$ cat config.mk
export PLATFORM = ihp-sg13g2
export DESIGN_NAME = mem_arbiter
export DESIGN_NICKNAME = d
export VERILOG_FILES = /design/src/rtl/mem_arbiter.sv
export SDC_FILE = /design/constraint.sdc
export NUM_CORES = 1
export LEC_CHECK = 0
export BUFFER_PORTS_ARGS = -buffer_cell sg13g2_buf_4
export CAP_MARGIN = 20
export CORE_MARGIN = 25
export CORE_UTILIZATION = 38
export CTS_BUF_LIST = sg13g2_buf_16
export DETAILED_ROUTE_END_ITERATION = 12
export GPL_TIMING_DRIVEN = 0
export PLACE_DENSITY = 0.68
export SYNTH_ARGS = -nofsm -noshare
export SYNTH_HDL_FRONTEND = slang
export SYNTH_SLANG_ARGS = --single-unit
$ cat constraint.sdc
create_clock -name clk -period 1.4 [get_ports clk]
set_input_delay 0.07 -clock clk [delete_from_list [all_inputs] [get_ports clk]]
set_output_delay 0.07 -clock clk [all_outputs]
set_load 0.01 [all_outputs]
$ cat src/rtl/mem_arbiter.sv
// Memory arbiter: serialises loader, instruction-fetch and data-port
// accesses onto a single sdram_ctl command port. Loader has fixed top
// priority; fetch and data share the remaining slot round-robin.
// Data accesses above DRAM_LAST are answered locally without touching SDRAM.
module mem_arbiter #(
  parameter int WORD_WIDTH = 16,
  parameter int DRAM_ADDR_WIDTH = 25,
  parameter logic [WORD_WIDTH-1:0] DRAM_LAST = 16'hF7FF,
  parameter int TIMEOUT_CYCLES = 255
) (
  input  logic                       clk,
  input  logic                       rst,
  input  logic                       ld_req,
  input  logic [WORD_WIDTH-1:0]      ld_addr,
  input  logic [WORD_WIDTH-1:0]      ld_wdata,
  output logic                       ld_ack,
  input  logic                       if_req,
  input  logic [WORD_WIDTH-1:0]      if_addr,
  output logic                       if_ack,
  output logic [WORD_WIDTH-1:0]      if_rdata,
  input  logic                       dm_req,
  input  logic                       dm_we,
  input  logic [WORD_WIDTH-1:0]      dm_addr,
  input  logic [WORD_WIDTH-1:0]      dm_wdata,
  output logic                       dm_ack,
  output logic [WORD_WIDTH-1:0]      dm_rdata,
  output logic                       ctl_req,
  output logic                       ctl_we,
  output logic [DRAM_ADDR_WIDTH-1:0] ctl_addr,
  output logic [WORD_WIDTH-1:0]      ctl_wdata,
  input  logic [WORD_WIDTH-1:0]      ctl_rdata,
  input  logic                       ctl_done,
  output logic                       busy,
  output logic                       err
);

  // Counter is at least 8 bits and grows if a longer timeout is configured.
  localparam int CNT_W = ($clog2(TIMEOUT_CYCLES + 1) > 8) ? $clog2(TIMEOUT_CYCLES + 1) : 8;
  localparam logic [CNT_W-1:0] CNT_LAST = CNT_W'(TIMEOUT_CYCLES - 1);
  localparam logic [CNT_W-1:0] CNT_MAX  = '1;

  typedef enum logic [1:0] {IDLE, ISSUE, WAIT, RESP} state_t;
  typedef enum logic [1:0] {G_LD, G_IF, G_DM} gnt_t;

  state_t           state;
  gnt_t             gnt;
  logic             last_dm;   // 1: data port was served most recently
  logic [CNT_W-1:0] wait_cnt;

  logic                  pick_if, pick_dm, tmo;
  logic [WORD_WIDTH-1:0] fin_data;

  // Arbitration and completion selection for the current cycle.
  always_comb begin
    pick_if  = !ld_req && if_req && (!dm_req || last_dm);
    pick_dm  = !ld_req && dm_req && (!if_req || !last_dm);
    tmo      = (wait_cnt >= CNT_LAST);
    fin_data = ctl_done ? ctl_rdata : '1;
  end

  // Main FSM; every output is registered here.
  always_ff @(posedge clk or negedge rst) begin
    if (!rst) begin
      state     <= IDLE;
      gnt       <= G_LD;
      last_dm   <= 1'b1;
      wait_cnt  <= '0;
      ld_ack    <= 1'b0;
      if_ack    <= 1'b0;
      dm_ack    <= 1'b0;
      if_rdata  <= '0;
      dm_rdata  <= '0;
      ctl_req   <= 1'b0;
      ctl_we    <= 1'b0;
      ctl_addr  <= '0;
      ctl_wdata <= '0;
      busy      <= 1'b0;
      err       <= 1'b0;
    end else begin
      case (state)
        IDLE: begin
          if (ld_req) begin
            gnt       <= G_LD;
            ctl_we    <= 1'b1;
            ctl_addr  <= DRAM_ADDR_WIDTH'(ld_addr);
            ctl_wdata <= ld_wdata;
            ctl_req   <= 1'b1;
            busy      <= 1'b1;
            state     <= ISSUE;
          end else if (pick_if) begin
            gnt       <= G_IF;
            ctl_we    <= 1'b0;
            ctl_addr  <= DRAM_ADDR_WIDTH'(if_addr);
            ctl_wdata <= '0;
            ctl_req   <= 1'b1;
            busy      <= 1'b1;
            state     <= ISSUE;
          end else if (pick_dm) begin
            gnt  <= G_DM;
            busy <= 1'b1;
            if (dm_addr <= DRAM_LAST) begin
              ctl_we    <= dm_we;
              ctl_addr  <= DRAM_ADDR_WIDTH'(dm_addr);
              ctl_wdata <= dm_wdata;
              ctl_req   <= 1'b1;
              state     <= ISSUE;
            end else begin
              // Unmapped: writes vanish, reads return zero, no SDRAM traffic.
              dm_ack   <= 1'b1;
              dm_rdata <= '0;
              state    <= RESP;
            end
          end
        end
        ISSUE: begin
          ctl_req  <= 1'b0;
          wait_cnt <= '0;
          state    <= WAIT;
        end
        WAIT: begin
          if (ctl_done || tmo) begin
            case (gnt)
              G_IF: begin
                if_rdata <= fin_data;
                if_ack   <= 1'b1;
              end
              G_DM: begin
                dm_rdata <= fin_data;
                dm_ack   <= 1'b1;
              end
              default: ld_ack <= 1'b1;
            endcase
            err   <= !ctl_done;
            state <= RESP;
          end else if (wait_cnt != CNT_MAX) begin
            wait_cnt <= wait_cnt + CNT_W'(1);
          end
        end
        RESP: begin
          ld_ack   <= 1'b0;
          if_ack   <= 1'b0;
          dm_ack   <= 1'b0;
          err      <= 1'b0;
          busy     <= 1'b0;
          wait_cnt <= '0;
          if (gnt == G_IF) last_dm <= 1'b0;
          if (gnt == G_DM) last_dm <= 1'b1;
          state <= IDLE;
        end
        default: state <= IDLE;
      endcase
    end
  end

endmodule

---- Word level (Yosys, flattened, before mapping) ----
Cells that the tools add are included.
storage, ports and cells
  output and inout bits ................... 80
  flip-flop bits (word level) ............. 93
  bits in latches ......................... 0
  input bits .............................. 103
  bits in read-only memories .............. 0
  word-level logic and storage cells ...... 131
  memories ................................ 0
  RAM bits ................................ 0
operators by class
  reduce and logical (&&, ||, !) cells .... 37
  bitwise gates (word level) .............. 0
  equality and inequality tests ........... 18
  mux-type cells .......................... 58
  add/subtract/negate cells ............... 1
  shift operators ......................... 0
  div/mod/pow operators ................... 0
  $lt $le $gt $ge ......................... 2
  $mul .................................... 0
operator list
  kind                    number
  $mux W16                11
  $mux W25                4
  $pmux W16 S2            1
  $mux W1                 24
  $ne A2 B2 Y1 const B    10
  $reduce_and A3 Y1       6
  $le A16 B16 Y1 const B  1
  $mux W2                 8
  $mux W8                 2
  $pmux W8 S2             1
  $reduce_and A7 Y1       2
  $reduce_bool A2 Y1      6
  $pmux W1 S2             5
  $reduce_and A2 Y1       5
  $reduce_bool A3 Y1      3
  $add A8 B1 Y8 const B   1
  $ge A8 B8 Y1 const B    1
  $ne A4 B4 Y1 const B    2
  $ne A8 B8 Y1 const B    1
  $pmux W2 S4             1
  $eq A2 B2 Y1 const B    3
  $logic_not A1 Y1        5
  $eq A2 B1 Y1 const B    2
  $logic_and A1 B1 Y1     4
  4 further kinds         7

---- Depth between registers and ports, before layout ----
  depth after elaboration ................. 7
  gate-level depth with buffers ........... 7
  depth with buffers taken out ............ 4

---- Least setup slack after synthesis ----
OpenSTA, ideal clock, no wires.
  kind .................................... register to register
  start point ............................. register wait_cnt[2]
  end point ............................... register dm_rdata[10]
  path buffers ............................ 2
  data required time ...................... 1.282 ns
  library setup time ...................... 0.118 ns
  stages on the path, launching flop included .. 7
  data arrival time ....................... 0.968 ns
  clock period less this slack ............ 1.087 ns
  path slack .............................. 0.313 ns
  cell sequence ........................... dfrbpq_1 nand4_1 o21ai_1 nand3_1 buf_4 buf_8 mux2_1
between the ends
  cells in the longest elaborated chain, start to end .. 4
ends and longest elaborated chain
  item                                line  source
  from (decl)                         48    logic [CNT_W-1:0] wait_cnt;
  from (signal assigned)              136   wait_cnt <= wait_cnt + CNT_W'(1);
  $ge A8 B8 Y1                        57    tmo = (wait_cnt >= CNT_LAST);
  $logic_or A1 B1 Y1                  121   if (ctl_done || tmo) begin
  $ne A2 B2 Y1 (no source line)       n/a
  $reduce_and A7 Y1 (no source line)  n/a
  to (signal assigned)                128   dm_rdata <= fin_data;
  to (decl)                           26    output logic [WORD_WIDTH-1:0] dm_rdata,
Every way passes these cells.
A chain may end at the register's enable or synchronous reset.

---- Worst setup path in the final report ----
  start point ............................. register wait_cnt[1]
  end point ............................... register if_rdata[0]
between the ends
  cells in the longest elaborated chain, start to end .. 3
ends and longest elaborated chain
  item                                line  source
  $ge A8 B8 Y1                        57
  $logic_or A1 B1 Y1                  121
  $reduce_and A3 Y1 (no source line)  n/a
  to (signal assigned)                124   if_rdata <= fin_data;
  to (decl)                           20    output logic [WORD_WIDTH-1:0] if_rdata,
Every way passes these cells.

==> impl_results.md <==
- Via density per instance: about 5.7
- Startpoint types: flop
- PortBufs: 170
- Status: finished with violations
- Data required time at the worst endpoint: around 1.5 ns
- Max_cap viols: 0
- Final worst-path cycle share: 0.950
- Distinct cells, synth: 27
- Tightest Pin Transition: 0.266 ns
- Gr ovfl total: 0
- Hold-critical path depth: 3
- Final hold violation count: 0
- # Taps: 0
- Initial Utilization: 0.387
- Synthesis-stage register bit count: between 80 and 90
- N_diodes: 0
- Tmin final: ~1.3 ns
- Pins over their fanout limit: 1
- Synth area leader: dfrbpq_1
- Vias in the first global route: roughly 4400
- IO Pins: 183
- CTS Root Cell: buf_16
- Initial antenna violation count: 0
- GP Congestion: around 0.56
- Hold_buf cts: 0
- CTS Buf Count: 17
- Metal4 GRT Util: 0.00103
- Hold path start: dm_req
- Clock Sinks: 84
- Final WL: around 22 mm
- Final setup fails: 0
- Die area: roughly 0.038 mm²
- Vias: approximately 4200
- Detail Placement HPWL: approximately 18 mm
- CP Cell Sequence: nand4_1 > o21ai_1 > buf_1 > nand3_1 > buf_8 > buf_8 > buf_16 > mux2_1
- Iteration-0 DRC Markers: 217
- Worst R2R Start: wait_cnt[1]
- Achievable Freq: 752 MHz
- Fillers: 1141
- Worst Hold Path EP: gnt[1]
- Die Width: around 200 µm
- Placed instance area: roughly 0.011 mm²
- CTS max path bufs: 2
- Worst slew margin: 0.894
- P per Cell Area: 935 mW/mm²
- CP max stage delay: about 0.20 ns
- H-tree Lvls: 4
- Pin count of the biggest net entering global routing: 17
- Fin nets: ~800
- Area of the multi-input gates: 0.00343 mm²
- Reg-to-reg endpoint: if_rdata[0]
- Share of layout cells above drive strength 1: 0.296
- Cells after Synth: roughly 470
- Routed length per instance: 30.7 µm
- Metal3 usage in global routing: 0.116
- Mapped cell area: approximately 0.0081 mm²
- Clock slew at reported path FFs: approximately 0.020 ns
- Worst reg2reg path depth: 8
- Area contributors post-synth: dfrbpq_1 51%, mux2_1 15%, nand2_1 5.2%
- Design area: 0.0119 mm²
- Metal2 Usage GRT: 0.201
- Worst vdd ir: ~17 mV
- Slew Viols, Final: 0
- Leakage: ~660 nW
- Non-filler cells, final: between 700 and 800
- Layout area overhead: 47.6%
- Yosys Warn Count: 1
- Core box area: between 0.02 and 0.025 mm²
- Crit Path Max Fanout: 8
- Routed Antenna Nets: 0
- First-pass GRT wire length: 33.0 mm
- DR pass1 iterations: 4
- CP endpoint kind: flop
- Syn_area_per_cell: about 17 µm²
- Most used cell, CP: buf_8
- DRC errors left: 0
- Worst setup path class: flop to flop
- GR Util All Layers: 0.0772
- Reg2reg setup slack: 0.07 ns
- Register area share after synthesis: 0.509
- Hold WC Path Type: primary input to flop
- TritonCTS clock tree: done
- Placed cells: ~700
- Row count: 38
- Most Crowded Layer GR: Metal2
- Yosys top cell area share: 0.509
- CP Data Arrival Time: approximately 1.4 ns
- Failing checks: fanout limit
- Latest clock arrival within the worst-skew pair: about 0.22 ns
- Sequential cell area: between 0.004 and 0.005 mm²
- Clock skew: 0.00706 ns
- Worst path slowest cell: o21ai_1
- Die Ht: a little under 200 µm
## timing repair
action | CTS | global route
gates cloned | 0 | 0
setup buffers | 1 | 7
setup endpoints to repair | 40 | 41
gates resized for setup | 9 | 16
pin swaps | 1 | 3
## area by class of cell
type,count,area share
clock buffer,17,0.0646
clock inverter,12,0.00547
sequential,84,0.345
inverter,27,0.0126
timing repair buffer,222,0.246
multi-input combinational,310,0.287
buffer,45,0.0340
tie,9,0.00547
## per-stage QoR
| step | TNS [ns] | setup WS, ns | power, mW | hold slack, ns | util |
|---|---|---|---|---|---|
| 3_3_place_gp | 0 | 0.154 | 8.40 | 0.279 | 0.508 |
| 4_1_cts | 0 | 0.00321 | 11.2 | 0.0545 | 0.565 |
| 3_5_place_dp | -6.02 | -0.175 | 8.57 | 0.284 | 0.523 |
| 6_report | 0 | 0.0706 | 11.2 | 0.0651 | 0.572 |
| 2_1_floorplan | 0 | 0.313 | 6.63 | 0.167 | - |
| 5_1_grt | -0.0180 | -0.0105 | 11.7 | 0.0707 | 0.572 |
## Yosys cell counts, drive strengths merged
cell type,number
buf,46
nand3b,1
mux2,67
and2,2
nor4,2
nand4,19
nor2,14
nand2b,33
or2,1
nand2,58
xnor2,1
a21oi,27
a21o,19
nor3,6
nand3,20
o21ai,29
inv,27
tielo,1
nor2b,6
and3,1
dfrbpq,84
a22oi,2
or3,2
## metal layers
| metal | routed length [µm] | vias to the layer above |
|---|---|---|
| Metal1 | - | 2154 |
| Metal2 | 12200 | 1922 |
| Metal3 | 9420 | 78 |
| Metal4 | 616 | 0 |
| Metal5 | 0 | - |
## how the worst max path moves through the flow
stage | from | to | slack, ns | cells past startpoint
floorplan | wait_cnt[2] | dm_rdata[10] | 0.31 | 6
global placement | state[1] | ctl_wdata[7] | 0.15 | 7
detailed placement | state[1] | if_rdata[10] | -0.18 | 9
CTS | state[1] | dm_rdata[10] | 0.003 | 9
global route | wait_cnt[3] | if_rdata[10] | -0.01 | 8
finish | wait_cnt[1] | if_rdata[0] | 0.07 | 8
## power breakdown
group / switching (mW) / internal, mW
Clock: 0.787 / 1.78
Combinational: 1.44 / 2.07
Sequential: 0.397 / 4.69
## cells in the final DEF, fill, tap and decap left out, types with 6 or more instances in the layout
cell type / instances
nand3_1: 20
buf_4: 174
inv_1: 37
buf_1: 76
dfrbpq_1: 81
nor2b_1: 6
nand4_1: 19
a21oi_1: 26
nor3_1: 6
a21o_1: 19
o21ai_1: 29
tielo: 9
mux2_1: 67
buf_2: 11
nor2_1: 14
nand2_1: 57
nand2b_1: 33
buf_16: 18
## worst max-delay path: cells and delay by family, from the launching register on
family                 cells  cell delay [ns]
buffers and inverters      4             0.39
AO/OA/AOI/OAI              1             0.20
multiplexers               1             0.14
flip-flops                 1             0.19
AND/OR/NAND/NOR            2             0.29
## logic make-up after synthesis
kind of cell    synth area share
xor+xnor                 0.00179
buf+inv                   0.0677
flops                      0.509
mux                        0.150
simple gates               0.175
compound gates            0.0953
other cells             0.000897
## sequential cells by signal, indices dropped and copies added (netlist names), 2 cells and up
name,count
ctl_wdata,16
dm_rdata,16
gnt,2
state,2
if_rdata,16
ctl_addr,16
wait_cnt,8
(Power assumes the default switching activity.)
